===== src/rtl/ed_alif_step_scheduler_if.sv =====
// rtl/ed_alif_step_scheduler_if.sv - Event-arbiter and neuron-step bundle for ed_alif_step_scheduler.
interface ed_alif_step_scheduler_if #(
  parameter int NREQ     = 4,
  parameter int V_WIDTH  = 12,
  parameter int RC_WIDTH = 4
);
  logic                        tick;
  logic [RC_WIDTH-1:0]         cfg_refract;
  logic [NREQ-1:0]             req_valid;
  logic [NREQ*V_WIDTH-1:0]     req_weight;
  logic [NREQ-1:0]             req_ready;
  logic                        nrn_enable;
  logic signed [V_WIDTH-1:0]   nrn_I_syn;
  logic                        nrn_input_event;
  logic [RC_WIDTH-1:0]         nrn_refract_cnt;
  logic                        nrn_spike;
  logic                        spike_out;
  logic                        busy;
  logic                        tick_overrun;

  modport master (
    output tick, cfg_refract, req_valid, req_weight, nrn_spike,
    input  req_ready, nrn_enable, nrn_I_syn, nrn_input_event, nrn_refract_cnt,
           spike_out, busy, tick_overrun
  );

  modport slave (
    input  tick, cfg_refract, req_valid, req_weight, nrn_spike,
    output req_ready, nrn_enable, nrn_I_syn, nrn_input_event, nrn_refract_cnt,
           spike_out, busy, tick_overrun
  );
endinterface


===== src/rtl/ed_alif_step_scheduler.sv =====
// rtl/ed_alif_step_scheduler.sv - Round-robin event accumulator and timestep sequencer for one ALIF neuron.
module ed_alif_step_scheduler #(
  parameter int NREQ     = 4,
  parameter int V_WIDTH  = 12,
  parameter int RC_WIDTH = 4
) (
  input  logic                     clk,
  input  logic                     rst_n,
  ed_alif_step_scheduler_if.slave  sched_if
);
  localparam int PTR_W = (NREQ > 1) ? $clog2(NREQ) : 1;
  localparam logic signed [V_WIDTH-1:0] SAT_MAX = {1'b0, {(V_WIDTH-1){1'b1}}};
  localparam logic signed [V_WIDTH-1:0] SAT_MIN = {1'b1, {(V_WIDTH-1){1'b0}}};

  typedef enum logic [1:0] {S_IDLE, S_STEP, S_CHECK} state_e;

  state_e                     state_q, state_d;
  logic [PTR_W-1:0]           rr_ptr_q, rr_ptr_d;
  logic signed [V_WIDTH-1:0]  acc_q, acc_d;
  logic                       evt_q, evt_d;
  logic [RC_WIDTH-1:0]        refract_q, refract_d;
  logic signed [V_WIDTH-1:0]  isyn_q, isyn_d;
  logic                       in_evt_q, in_evt_d;
  logic [RC_WIDTH-1:0]        rc_out_q, rc_out_d;
  logic                       spike_q, spike_d;
  logic                       ovr_q, ovr_d;

  logic [NREQ-1:0]            grant;
  logic [PTR_W-1:0]           grant_idx;
  logic                       grant_any;
  logic signed [V_WIDTH-1:0]  grant_w;
  logic [V_WIDTH:0]           acc_sum;
  logic signed [V_WIDTH-1:0]  acc_sat;
  int                         arb_idx;

  // Scan requesters starting at rr_ptr; only the first valid one wins.
  always_comb begin
    grant     = '0;
    grant_idx = '0;
    grant_any = 1'b0;
    grant_w   = '0;
    arb_idx   = 0;
    if (state_q == S_IDLE) begin
      for (int k = 0; k < NREQ; k++) begin
        arb_idx = int'(rr_ptr_q) + k;
        if (arb_idx >= NREQ) arb_idx = arb_idx - NREQ;
        if (!grant_any && sched_if.req_valid[arb_idx]) begin
          grant_any      = 1'b1;
          grant[arb_idx] = 1'b1;
          grant_idx      = PTR_W'(arb_idx);
          grant_w        = sched_if.req_weight[arb_idx*V_WIDTH +: V_WIDTH];
        end
      end
    end
  end

  // grant_w is zero without a grant, so acc_sat doubles as the plain accumulator value.
  always_comb begin
    acc_sum = {acc_q[V_WIDTH-1], acc_q} + {grant_w[V_WIDTH-1], grant_w};
    if (acc_sum[V_WIDTH] != acc_sum[V_WIDTH-1])
      acc_sat = acc_sum[V_WIDTH] ? SAT_MIN : SAT_MAX;
    else
      acc_sat = acc_sum[V_WIDTH-1:0];
  end

  always_comb begin
    state_d   = state_q;
    rr_ptr_d  = rr_ptr_q;
    acc_d     = acc_q;
    evt_d     = evt_q;
    refract_d = refract_q;
    isyn_d    = isyn_q;
    in_evt_d  = in_evt_q;
    rc_out_d  = rc_out_q;
    spike_d   = 1'b0;
    ovr_d     = 1'b0;
    case (state_q)
      S_IDLE: begin
        if (grant_any) begin
          rr_ptr_d = (grant_idx == PTR_W'(NREQ-1)) ? '0 : grant_idx + PTR_W'(1);
          acc_d    = acc_sat;
          evt_d    = 1'b1;
        end
        if (sched_if.tick) begin
          state_d  = S_STEP;
          isyn_d   = acc_sat;
          in_evt_d = evt_q | grant_any;
          rc_out_d = refract_q;
          acc_d    = '0;
          evt_d    = 1'b0;
        end
      end
      S_STEP: begin
        state_d = S_CHECK;
        ovr_d   = sched_if.tick;
      end
      S_CHECK: begin
        state_d = S_IDLE;
        ovr_d   = sched_if.tick;
        if (sched_if.nrn_spike) begin
          refract_d = sched_if.cfg_refract;
          spike_d   = 1'b1;
        end else if (refract_q != '0) begin
          refract_d = refract_q - RC_WIDTH'(1);
        end
      end
      default: state_d = S_IDLE;
    endcase
  end

  always_ff @(posedge clk or negedge rst_n) begin
    if (!rst_n) begin
      state_q   <= S_IDLE;
      rr_ptr_q  <= '0;
      acc_q     <= '0;
      evt_q     <= 1'b0;
      refract_q <= '0;
      isyn_q    <= '0;
      in_evt_q  <= 1'b0;
      rc_out_q  <= '0;
      spike_q   <= 1'b0;
      ovr_q     <= 1'b0;
    end else begin
      state_q   <= state_d;
      rr_ptr_q  <= rr_ptr_d;
      acc_q     <= acc_d;
      evt_q     <= evt_d;
      refract_q <= refract_d;
      isyn_q    <= isyn_d;
      in_evt_q  <= in_evt_d;
      rc_out_q  <= rc_out_d;
      spike_q   <= spike_d;
      ovr_q     <= ovr_d;
    end
  end

  // Gate grants with reset so requesters see no handshake while the block is held in reset.
  assign sched_if.req_ready       = grant & {NREQ{rst_n}};
  assign sched_if.nrn_enable      = (state_q == S_STEP);
  assign sched_if.busy            = (state_q != S_IDLE);
  assign sched_if.nrn_I_syn       = isyn_q;
  assign sched_if.nrn_input_event = in_evt_q;
  assign sched_if.nrn_refract_cnt = rc_out_q;
  assign sched_if.spike_out       = spike_q;
  assign sched_if.tick_overrun    = ovr_q;
endmodule


===== src/flat_wrapper.sv =====
// flat-port wrapper written by rule: the top's interface ports become plain ports
module ed_alif_step_scheduler_flat 
#(
  parameter int NREQ     = 4,
  parameter int V_WIDTH  = 12,
  parameter int RC_WIDTH = 4
)
  (clk, rst_n, sched_if_tick, sched_if_cfg_refract, sched_if_req_valid, sched_if_req_weight, sched_if_nrn_spike, sched_if_req_ready, sched_if_nrn_enable, sched_if_nrn_I_syn, sched_if_nrn_input_event, sched_if_nrn_refract_cnt, sched_if_spike_out, sched_if_busy, sched_if_tick_overrun);
  ed_alif_step_scheduler_if #(.NREQ(NREQ), .V_WIDTH(V_WIDTH), .RC_WIDTH(RC_WIDTH)) sched_if_i ();
  input  logic clk;
  input  logic rst_n;
  input wire logic [$bits(sched_if_i.tick)-1:0] sched_if_tick;
  input wire logic [$bits(sched_if_i.cfg_refract)-1:0] sched_if_cfg_refract;
  input wire logic [$bits(sched_if_i.req_valid)-1:0] sched_if_req_valid;
  input wire logic [$bits(sched_if_i.req_weight)-1:0] sched_if_req_weight;
  input wire logic [$bits(sched_if_i.nrn_spike)-1:0] sched_if_nrn_spike;
  output wire logic [$bits(sched_if_i.req_ready)-1:0] sched_if_req_ready;
  output wire logic [$bits(sched_if_i.nrn_enable)-1:0] sched_if_nrn_enable;
  output wire logic [$bits(sched_if_i.nrn_I_syn)-1:0] sched_if_nrn_I_syn;
  output wire logic [$bits(sched_if_i.nrn_input_event)-1:0] sched_if_nrn_input_event;
  output wire logic [$bits(sched_if_i.nrn_refract_cnt)-1:0] sched_if_nrn_refract_cnt;
  output wire logic [$bits(sched_if_i.spike_out)-1:0] sched_if_spike_out;
  output wire logic [$bits(sched_if_i.busy)-1:0] sched_if_busy;
  output wire logic [$bits(sched_if_i.tick_overrun)-1:0] sched_if_tick_overrun;
  assign sched_if_i.tick = sched_if_tick;
  assign sched_if_i.cfg_refract = sched_if_cfg_refract;
  assign sched_if_i.req_valid = sched_if_req_valid;
  assign sched_if_i.req_weight = sched_if_req_weight;
  assign sched_if_i.nrn_spike = sched_if_nrn_spike;
  assign sched_if_req_ready = sched_if_i.req_ready;
  assign sched_if_nrn_enable = sched_if_i.nrn_enable;
  assign sched_if_nrn_I_syn = sched_if_i.nrn_I_syn;
  assign sched_if_nrn_input_event = sched_if_i.nrn_input_event;
  assign sched_if_nrn_refract_cnt = sched_if_i.nrn_refract_cnt;
  assign sched_if_spike_out = sched_if_i.spike_out;
  assign sched_if_busy = sched_if_i.busy;
  assign sched_if_tick_overrun = sched_if_i.tick_overrun;
  ed_alif_step_scheduler #(.NREQ(NREQ), .V_WIDTH(V_WIDTH), .RC_WIDTH(RC_WIDTH)) u_core (.clk(clk), .rst_n(rst_n), .sched_if(sched_if_i));
endmodule

===== config.mk =====
export PLATFORM = asap7
export DESIGN_NAME = ed_alif_step_scheduler_flat
export DESIGN_NICKNAME = d
export VERILOG_FILES = /design/src/rtl/ed_alif_step_scheduler_if.sv /design/src/rtl/ed_alif_step_scheduler.sv /design/src/flat_wrapper.sv
export SDC_FILE = /design/constraint.sdc
export NUM_CORES = 1
export LEC_CHECK = 0
export BUFFER_PORTS_ARGS = -buffer_cell BUFx2_ASAP7_75t_R
export CORE_ASPECT_RATIO = 1.75
export CORE_UTILIZATION = 40
export CORNER = TC
export CTS_CLUSTER_DIAMETER = 5
export DETAILED_ROUTE_END_ITERATION = 10
export PLACE_DENSITY = 0.73
export SETUP_SLACK_MARGIN = 50.0
export SYNTH_ARGS = -nofsm -noshare
export SYNTH_HDL_FRONTEND = slang
export SYNTH_SLANG_ARGS = --single-unit

===== constraint.sdc =====
# times in ps, capacitances in fF
create_clock -name clk -period 1040 [get_ports clk]
set_input_delay 52 -clock clk [delete_from_list [all_inputs] [get_ports clk]]
set_output_delay 52 -clock clk [all_outputs]
set_load 2 [all_outputs]

After elaboration in Yosys (flattened, before gate mapping). Index checks and enable logic that the tools add are counted.

Bitwise operators: 5. Shifts and indexed selects: 4. Order comparisons: 12. Reductions and logical operators: 20. $mul: 4. Muxes and demuxes: 68. Add/sub/neg operators: 10. Eq/ne operators: 5.

Operator list (number): two-way mux 32 bit (8); variable part select 48 x 32 -> 12 bit (4); greater-or-equal comparator 32 x 1 -> 1 bit, second input constant (4); less-than comparator 32 x 4 -> 1 bit, second input constant (4); multiplier 32 x 3 -> 30 bit, second input constant (4); two-way mux 12 bit (9); greater-or-equal comparator 32 x 4 -> 1 bit, second input constant (3); subtractor 32 x 4 -> 32 bit, second input constant (3); two-way mux 4 bit (10); two-way mux 1 bit (25); two-way mux 2 bit (7); adder 12 x 12 -> 13 bit (1); OR 4 bit (3); binary-select mux 1 bit (select 2 bit) (4); demux 1 bit (select 2 bit) (4); AND reduction 2 bit (4); logical AND 1 bit (7); adder 2 x 2 -> 3 bit, second input constant (2); nonzero test 2 bit (3); bitwise AND 4 bit (1); equality test 2 bit, second input constant (2); case mux 2 bit (2 select lines) (1); nonzero test 4 bit (1); subtractor 2 x 3 -> 4 bit, second input constant (1); 11 further kinds (13).

Bits of input ports: 60. Word-level logic and storage cells: 138. Register bits after elaboration: 40. Output and inout port bits: 25.

Depth between registers and ports, before layout. Gate-level depths: netlist of the first run.

Word-level depth: 25. Mapped depth: 22. Depth with buffers taken out: 18.

Worst setup path after synthesis of the first run. OpenSTA, ideal clock, no wires.

Kind: register to register. Start point: reg u_core.rr_ptr_q[1]. End point: reg u_core.acc_q[9]. Library setup time: 21.2 ps. Cell stages (with the launch flop): 20. Buffers on the path: 4. Data required time: 1018.8 ps. Slack: 373.6 ps. Clock period less this slack: 666.4 ps. Arrival time: 645.3 ps. Cells stage by stage: DFFASRHQNx1 > BUFx6f > BUFx12f > OR4x1 > AND4x2 > BUFx6f > OA222x2 > OA211x2 > OR4x1 > OA211x2 > OAI21x1 > AOI21x1 > MAJx2 > OAI21x1 > FAx1 > AND2x2 > BUFx2 > OR3x1 > OA21x2 > NAND2x1.

Word-level cells in the longest chain between the ends: 25. Elaborated cells on any way between the ends: 66. Those cells by class: 8 x add/sub; 4 x mul; 4 x order compare; 1 x eq/ne; 4 x shift; 37 x mux; 8 x reduce/logical.

Ends and longest elaborated chain: start, declared (line ed_alif_step_scheduler.sv:18) `logic [PTR_W-1:0] rr_ptr_q, rr_ptr_d;`; start signal, assigned (line ed_alif_step_scheduler.sv:125) `rr_ptr_q <= rr_ptr_d;`; parallel branches: the longest is 25 deep, another holds subtractor 32 x 4 -> 32 bit; end signal, assigned (line ed_alif_step_scheduler.sv:115) `acc_q <= '0;`; end signal, assigned (line ed_alif_step_scheduler.sv:126) `acc_q <= acc_d;`; end, declared (line ed_alif_step_scheduler.sv:19) `logic signed [V_WIDTH-1:0] acc_q, acc_d;`.

Several ways; the timed one is not identified. The select of a mux whose other input is x is not followed. A chain may end at the register's enable or synchronous reset.

Final worst setup path of the first run. Ends and elaborated chain as after synthesis.

==> results of run 1 <==
## stage by stage
stage | total power, W | hold WS (ps) | util (%) | cell area [um2] | setup WS (ps)
global placement | 0.000495 | 57.8 | 45.3 | 78.2 | 267
floorplan | 0.000469 | 30.8 | - | 72.3 | 374
detailed placement | 0.000497 | 58.3 | 45.3 | 78.2 | 251
global route | 0.000549 | 9.96 | 45.8 | 79.0 | 205
finish | 0.000527 | 11.8 | 45.8 | 79.0 | 230
CTS | 0.000526 | 10.6 | 45.8 | 79.0 | 246
## state kept, by name (all words and copies together), names as in the netlist
signal,cells
u_core.evt_q,1
u_core.sched_if.spike_out,1
u_core.acc_q,12
u_core.sched_if.nrn_I_syn,12
u_core.sched_if.tick_overrun,1
u_core.state_q,2
u_core.sched_if.nrn_refract_cnt,4
u_core.refract_q,4
u_core.sched_if.nrn_input_event,1
u_core.rr_ptr_q,2
## cell usage in the layout, fill, tap and decap left out, drive strengths merged, types with 13 or more instances in the layout
master      n
BUF        94
AO21       72
INV        67
NAND2      52
OA211      41
DFFASRHQN  40
TIEHI      40
AND2       39
OA21       34
NOR2       26
AOI21      23
OR3        16
OR2        13
## routing by layer
layer / vias to the layer above / share of wire, %
M6: 0 / 0
M2: 3064 / 32
M3: 244 / 59
M5: 0 / 3.3
M1: 2256 / -
M4: 53 / 5.7
M7: - / 0
## worst max-delay path by stage
| stage | cells past startpoint | endpoint | slack [ps] |
|---|---|---|---|
| 3_5_place_dp | 19 | u_core.acc_q[9] | 251 |
| 3_3_place_gp | 19 | u_core.acc_q[9] | 267 |
| 6_report | 19 | u_core.acc_q[9] | 230 |
| 4_1_cts | 19 | u_core.acc_q[9] | 246 |
| 2_1_floorplan | 19 | u_core.acc_q[9] | 374 |
| 5_1_grt | 19 | u_core.acc_q[9] | 205 |
## cells by family after synthesis
logic type | after synthesis
compound gates | 239
simple gates | 177
buf+inv | 113
flops | 40
xor+xnor | 16
fa+ha+maj | 9
other cells | 1
## power by group
part / switching [W] / leakage [nW] / total, W / internal [W]
Combinational: 0.000213 / 47.7 / 0.000414 / 0.000201
Sequential: 0.0000150 / 6.84 / 0.0000827 / 0.0000678
Clock: 0.0000168 / 1.04 / 0.0000297 / 0.0000129
## cell type report
| cell class | instances | area [um2] | area share (%) |
|---|---|---|---|
| Multi-Input combinational cell | 441 | 48.1 | 60.9 |
| Timing Repair Buffer | 88 | 6.53 | 8.26 |
| Inverter | 65 | 2.89 | 3.65 |
| Tap cell | 128 | 3.73 | 4.72 |
| Clock inverter | 2 | 0.175 | 0.221 |
| Sequential cell | 40 | 15.2 | 19.2 |
| Clock buffer | 6 | 0.685 | 0.867 |
| Tie cell | 40 | 1.75 | 2.21 |
## critical path, stage by stage, from the launching register on
cell and delay [ps]:
DFFASRHQNx1 72, BUFx6f 40, OR2x2 46, OR5x1 47, OA21x2 33, AO221x1 35
OA211x2 42, OR4x1 41, OA211x2 41, OAI21x1 28, AOI21x1 28, MAJx2 37
OAI21x1 16, FAx1 90, AND2x2 56, NOR2x1 31, NAND2x1 15, AO211x2 25
OA21x2 17, NAND2x1 12
==> impl_metrics.tcl, run 1 <==
set metrics [dict create \
    gr-max-usage-layer "M3" \
    power_density_nw_per_um2 6670 \
    yosys_warnings 1 \
    synth_top_area_share_pct 21.5 \
    ir_worst_vdd_v 0.00177 \
    worst_pin_slew_ps 207 \
    cts.sinks 40 \
    hold_path_end "u_core.refract_q[1]" \
    grt_pass1_wl_um 2460 \
    use_m2_pct 14.2 \
    avgSynthCellArea_um2 0.119 \
    die_w_um 12.0 \
    timing.final.crit_share_pct 77.8 \
    grt_start_max_net_pins 99 \
    timing.rr.end "u_core.acc_q[9]" \
    min_path_type "input pin to register" \
    wl_m2_um 489 \
    gp_congestion 0.557 \
    core_region_area_um2 173 \
    m3_length_um 899 \
    yosys-top-cells-area "DFFASRHQNx1, AO21x1, OA211x2" \
    die_y_um 19.6 \
    synthFlopType "DFFASRHQNx1" \
    slew_headroom_pct 35.2 \
    initial_core_util_pct 40.9 \
    ioPinCount 85 \
    synth_compound_area_share_pct 39.8 \
    gr-usage-m4_pct 1.40 \
    cts_hold_buf 0 \
    power.leakage_nw 55.6 \
    seq_area_frac_synth_pct 21.5 \
    crit_required_ps 1082 \
    synth_simple_gate_area_share_pct 22.8 \
    synth.distinct_cells 47 \
    fin_skew_ps 4.24 \
    synth_commonest_cells "AO21x1, INVx1, NAND2x1" \
    final.setup.tns_ps 0 \
    cap_violations 0 \
    finalNetCount 743 \
    drt-wirelength-per-cell_um 1.89 \
    drt_iter0_markers 163 \
    syn2layout_area_growth_pct 11.9 \
    antenna_left 0 \
    setup_viol 0 \
    postSynth.asyncResetShare_pct 100 \
    outcome "finished, final reports clean" \
    track_usage_pct 7.84 \
    clock.fmax_mhz 1240 \
    synthCells 595 \
    numCtsBuffers 5 \
    min_period_ps 810 \
    vias_per_cell 6.93 \
    crit_type "register to register" \
    yosys.cell_count.top_type "AO21x1" \
    synth_xor_xnor_area_share_pct 3.63 \
    yosysTopAreaCell "DFFASRHQNx1" \
    antennaDiodeCount 0 \
    endpoint_kind "register" \
    cts_root_buf "BUFx4" \
    cts_tree "built" \
    hold_path_depth 3 \
    rsz0062_at_grt "false" \
    cp-start-kind "register" \
    overflow 0 \
    synth-adder-area-share_pct 1.88 \
    placementRows 64 \
    synth_comb_area_leader "compound AO/OA/AOI/OAI gates" \
    htree_levels 2 \
    drt-total-wl_um 1530 \
    grt_pass1_vias 5393 \
    nFillCells 998 \
    instances_no_fill 810 \
    synth_area_um2 70.6 \
    final_layout_size_suffix_gt1_share_pct 41.6 \
    die-area_um2 236 \
    insertion_delay_ps 59 \
    first_pass_iters 4 \
    crit_path_max_fanout 98 \
    vias 5617 \
    timing.rr.start "u_core.rr_ptr_q[1]" \
    path_clk_slew_ps 26 \
    ff2ff_path_depth 19 \
    drv_slew 0 \
    hp-start "sched_if_cfg_refract[1]" \
    crit_arrival_ps 851 \
    hpwlAfterDp_um 1200 \
    numPlacedInstances 802 \
    critPathLaunch "u_core.rr_ptr_q[1]" \
    synth_seq_cells 40 \
    cts_resized 0 \
    hold_viol 0 \
    clockBufferDepth 2 \
    drc 0 \
    route.m4.wl_um 87 \
    grt_util_m3_pct 19.4 \
    postCtsSetupBuffers 0 \
    r2r_setup_slack_ps 230 \
    portBuffers 84 \
]
No activity file was read; power rests on OpenSTA's default activity.
==> run 2, diff against run 1 <==
Settings changed: PLACE_DENSITY 0.73 to 0.75.
Clock period 1040 ps to 740 ps, I/O delays scaled along.
==> impl_metrics.tcl, run 2 (synthesized netlist as in run 1, its figures left out) <==
set metrics [dict create \
    outcome "finished, final reports clean" \
    grt_pass1_wl_um 2480 \
    path_clk_slew_ps 28 \
    ir_worst_vdd_v 0.00238 \
    insertion_delay_ps 58 \
    final.setup.tns_ps 0 \
    first_pass_iters 4 \
    core_region_area_um2 173 \
    drt-total-wl_um 1540 \
    worst_pin_slew_ps 146 \
    drt-wirelength-per-cell_um 1.85 \
    vias 5750 \
    ioPinCount 85 \
    final_common_cell "BUFx2" \
    power_density_nw_per_um2 9450 \
    final_layout_size_suffix_gt1_share_pct 43.7 \
    power.share.sequential_pct 15.1 \
    power_w 0.000770 \
    cts.sinks 40 \
    hold_ws_ps 4.96 \
    grt_start_max_net_pins 64 \
    clock.fmax_mhz 1480 \
    overflow 0 \
    layout_common_cells "BUFx2, AO21x1, INVx1" \
    htree_levels 2 \
    die_y_um 19.6 \
    slew_headroom_pct 54.3 \
    crit_path_max_fanout 47 \
    cts_root_buf "BUFx4" \
    drc 0 \
    fin_skew_ps 4.82 \
    numCtsBuffers 5 \
    timing.final.crit_share_pct 91.4 \
    rsz0062_at_grt "false" \
    placementRows 64 \
    hold_viol 0 \
    route.m4.wl_um 101 \
    grt_pass1_vias 5372 \
    finalNetCount 766 \
    crit_arrival_ps 716 \
    cap_violations 0 \
    pwr-share-clk_pct 5.1 \
    vias_per_cell 6.90 \
    gp_congestion 0.567 \
    drt_iter0_markers 212 \
    setup_viol 0 \
    syn2layout_area_growth_pct 15.4 \
    intPower_w 0.000419 \
    netSwitchingFraction_pct 45.6 \
    wl_m2_um 491 \
    clockBufferDepth 2 \
    hpwlAfterDp_um 1250 \
    antenna_left 0 \
    track_usage_pct 7.76 \
    crit_required_ps 780 \
    min_period_ps 676 \
    cp-start-kind "register" \
    dp_slack_ps 10.2 \
    fin_ws_ps 63.7 \
    power.leakage_nw 59.1 \
    antennaDiodeCount 0 \
    endpoint_kind "register" \
    m3_length_um 884 \
    cts_tree "built" \
    die-area_um2 236 \
    min_path_type "input pin to async pin" \
    crit_type "register to register" \
    die_w_um 12.0 \
    combPwrFrac_pct 79.8 \
    drv_slew 0 \
    p_sw_w 0.000352 \
    portBuffers 84 \
    initial_core_util_pct 40.9 \
]
-- run 2: cell count changes in the layout (fill, tap and decap cells not counted), moves of 2 or more --
cell / delta
BUFx3: +14
BUFx10: +2
BUFx6f: +2
BUFx2: +4
-- run 2: final timing paths --
kind,startpoint,cells past startpoint,slack [ps],end
setup / recovery,u_core.rr_ptr_q[1],20,64,u_core.sched_if.nrn_I_syn[0]
hold / removal,rst_n,2,5,u_core.acc_q[8]
setup reg to reg,u_core.rr_ptr_q[1],20,64,u_core.sched_if.nrn_I_syn[0]
hold reg to reg,u_core.evt_q,1,57,u_core.evt_q
max in group asynchronous,rst_n,2,696,u_core.sched_if.nrn_input_event
min in group clk,sched_if_nrn_spike,3,8,u_core.refract_q[1]
-- run 2: area by class of cell --
| cell class | instances | area, um2 |
|---|---|---|
| fillers | 957 | 91.1 |
| multi-input cells | 441 | 48.2 |
| flip-flops and latches | 40 | 15.2 |
| repair buffers | 111 | 9.01 |
| well taps | 128 | 3.73 |
| inverters | 65 | 2.89 |
| tie cells | 40 | 1.75 |
| clock buffers | 5 | 0.510 |
| clock inverters | 3 | 0.277 |
-- run 2: repair_timing --
| item | CTS | global route |
|---|---|---|
| hold buffers | 4 | 0 |
| hold endpoints to repair | 4 | 0 |
| gates resized for setup | 1 | 4 |
| setup endpoints to repair | 13 | 22 |
| setup buffers | 2 | 5 |
| pin swaps | 0 | 2 |
-- run 2: through the flow --
step | cells | cell area, um2 | util, %
final | 833 | 81.5 | 47.2
after global routing | 833 | 81.5 | 47.2
after CTS | 828 | 80.9 | 46.8
after detailed placement | 814 | 79.5 | 46.1
after global placement | 814 | 79.5 | 46.1
after floorplan | 634 | 72.3 | -
-- run 2: critical path, stage by stage (launching register included) --
cell	delay, ps
DFFASRHQNx1	73
BUFx10	39
BUFx12f	39
AND2x2	28
AOI21x1	14
AO222x2	26
OA222x2	37
AO21x1	30
MAJx2	30
AND2x2	21
OAI21x1	15
AOI21x1	25
MAJx2	33
OAI21x1	13
FAx1	65
BUFx3	26
AND2x2	22
BUFx3	27
AO21x1	33
NAND2x1	14
OA21x2	25
-- run 2: power by group through the flow --
stage | clock network, W | logic, W | registers, W
2_1_floorplan | 0 | 0.000546 | 0.000114
3_3_place_gp | 0 | 0.000589 | 0.000120
3_5_place_dp | 0 | 0.000593 | 0.000120
4_1_cts | 0.0000393 | 0.000601 | 0.000117
5_1_grt | 0.0000413 | 0.000642 | 0.000118
6_report | 0.0000391 | 0.000615 | 0.000116
-- run 2: layer usage --
| metal | vias up | global-route usage, % | part of all wire [%] |
|---|---|---|---|
| M3 | 295 | 18.7 | 57 |
| M4 | 56 | 1.15 | 6.6 |
| M7 | - | 0 | 0 |
| M5 | 0 | 2.42 | 4.1 |
| M6 | 0 | 0 | 0 |
| M1 | 2301 | - | - |
| M2 | 3098 | 14.7 | 32 |
==> run 3, diff against run 2 <==
Settings changed: GPL_TIMING_DRIVEN from default to 1.
Clock period 740 ps to 620 ps, I/O delays scaled along.
==> impl_metrics.tcl, run 3 (synthesized netlist as in run 1, its figures left out) <==
set metrics [dict create \
    insertion_delay_ps 59 \
    gp_congestion 0.579 \
    portBuffers 84 \
    syn2layout_area_growth_pct 25.2 \
    initial_core_util_pct 40.9 \
    drv_slew 0 \
    drt_iter0_markers 171 \
    core_region_area_um2 173 \
    ir_worst_vdd_v 0.00352 \
    crit_arrival_ps 670 \
    clockBufferDepth 2 \
    fin_skew_ps 5.11 \
    violations "hold timing, setup timing" \
    nFillCells 970 \
    drt-wirelength-per-cell_um 1.83 \
    final_layout_size_suffix_gt1_share_pct 49.4 \
    multi_input_area_um2 48.5 \
    m3_length_um 949 \
    route.m4.wl_um 98 \
    endpoint_kind "register" \
    grt_pass1_vias 5721 \
    power_w 0.00104 \
    power_density_nw_per_um2 11800 \
    finalNetCount 836 \
    layout_common_cells "BUFx2, BUFx3, AO21x1" \
    rsz0062_at_grt "true" \
    drt-total-wl_um 1650 \
    power.leakage_nw 68.8 \
    slew_headroom_pct 53.1 \
    cts_root_buf "BUFx4" \
    numCtsBuffers 5 \
    track_usage_pct 8.25 \
    first_pass_iters 4 \
    outcome "complete, but fails checks" \
    crit_required_ps 659 \
    hold_ws_ps -2.95 \
    dp_slack_ps -18.8 \
    vias_per_cell 6.73 \
    fin_ws_ps -11.5 \
    ioPinCount 85 \
    hold_viol 4 \
    worst_pin_slew_ps 150 \
    grt_start_max_net_pins 45 \
    drc 0 \
    setup_viol 10 \
    die_w_um 12.0 \
    min_period_ps 631 \
    crit_path_max_fanout 7 \
    placementRows 64 \
    cp-start-kind "register" \
    ff2ff_path_depth 23 \
    cts.sinks 40 \
    final_common_cell "BUFx2" \
    antenna_left 0 \
    hpwlAfterDp_um 1370 \
    crit_type "register to register" \
    timing.final.crit_share_pct 102 \
    cts_tree "built" \
    register_area_um2 15.2 \
    vias 6073 \
    cap_violations 0 \
    min_path_type "input pin to async pin" \
    htree_levels 2 \
    clock.fmax_mhz 1580 \
    die-area_um2 236 \
    path_clk_slew_ps 28 \
    wl_m2_um 525 \
    die_y_um 19.6 \
    grt_pass1_wl_um 2620 \
    antennaDiodeCount 0 \
    overflow 0 \
]
[run 3: power by group]
group / internal, W / switching, W
logic: 0.000459 / 0.000399
registers: 0.000114 / 0.0000259
clock network: 0.0000173 / 0.0000290
[run 3: per-stage QoR]
stage | cells | setup TNS (ps) | cell area [um2] | hold WS, ps | util, %
finish | 903 | -55.6 | 88.5 | -2.95 | 51.2
global route | 903 | -304 | 88.5 | 0.325 | 51.2
CTS | 893 | -17.9 | 87.2 | 0.998 | 50.5
detailed placement | 879 | -63.2 | 85.8 | 57.2 | 49.7
global placement | 879 | -1.98 | 85.8 | 56.9 | 49.7
floorplan | 634 | -367 | 72.7 | 9.84 | -
[run 3: cell type report]
class / count / share of cell area (%)
clock buffers: 5 / 0.577
multi-input cells: 441 / 54.9
flip-flops and latches: 40 / 17.1
inverters: 65 / 3.26
clock inverters: 3 / 0.313
tie cells: 40 / 1.98
repair buffers: 181 / 17.6
well taps: 128 / 4.22
[run 3: worst max-delay path, cell delays in order, from the launching register on]
cell and delay (ps):
DFFASRHQNx1 69, BUFx3 31, BUFx3 21, BUFx3 18
BUFx3 17, BUFx3 19, AND2x2 20, AO21x1 27
OAI21x1 17, OA222x2 36, AO21x1 27, NAND2x1 14
NAND3x1 23, OAI21x1 18, AOI21x1 18, MAJx2 27
OAI21x1 12, FAx1 59, BUFx3 27, AND2x4 22
BUFx6f 20, AO21x1 28, BUFx3 22, OAI22x1 13
[run 3: path summary, 6_finish.rpt]
kind / start / slack, ps / endpoint
min in group clk: sched_if_nrn_spike / 2 / u_core.sched_if.spike_out
hold reg to reg: u_core.evt_q / 56 / u_core.evt_q
setup / recovery: u_core.rr_ptr_q[1] / -11 / u_core.acc_q[0]
setup reg to reg: u_core.rr_ptr_q[1] / -11 / u_core.acc_q[0]
hold / removal: rst_n / -3 / u_core.sched_if.nrn_I_syn[7]
max in group asynchronous: rst_n / 580 / u_core.acc_q[1]
[run 3: routing by layer]
layer	global-route usage, %	part of all wire, %
M7	0	0
M6	0	0
M5	2.97	4.6
M4	1.38	5.9
M3	19.8	58
M2	15.2	32
[run 3: timing repair]
item                                   4_1_cts  5_1_grt
gates resized for setup                      3        6
hold buffers                                 4        0
cloned                                       0        2
pin swaps                                    4        8
endpoints found under the hold margin        4        0
setup endpoints to repair                   22       22
setup buffers                                2        8
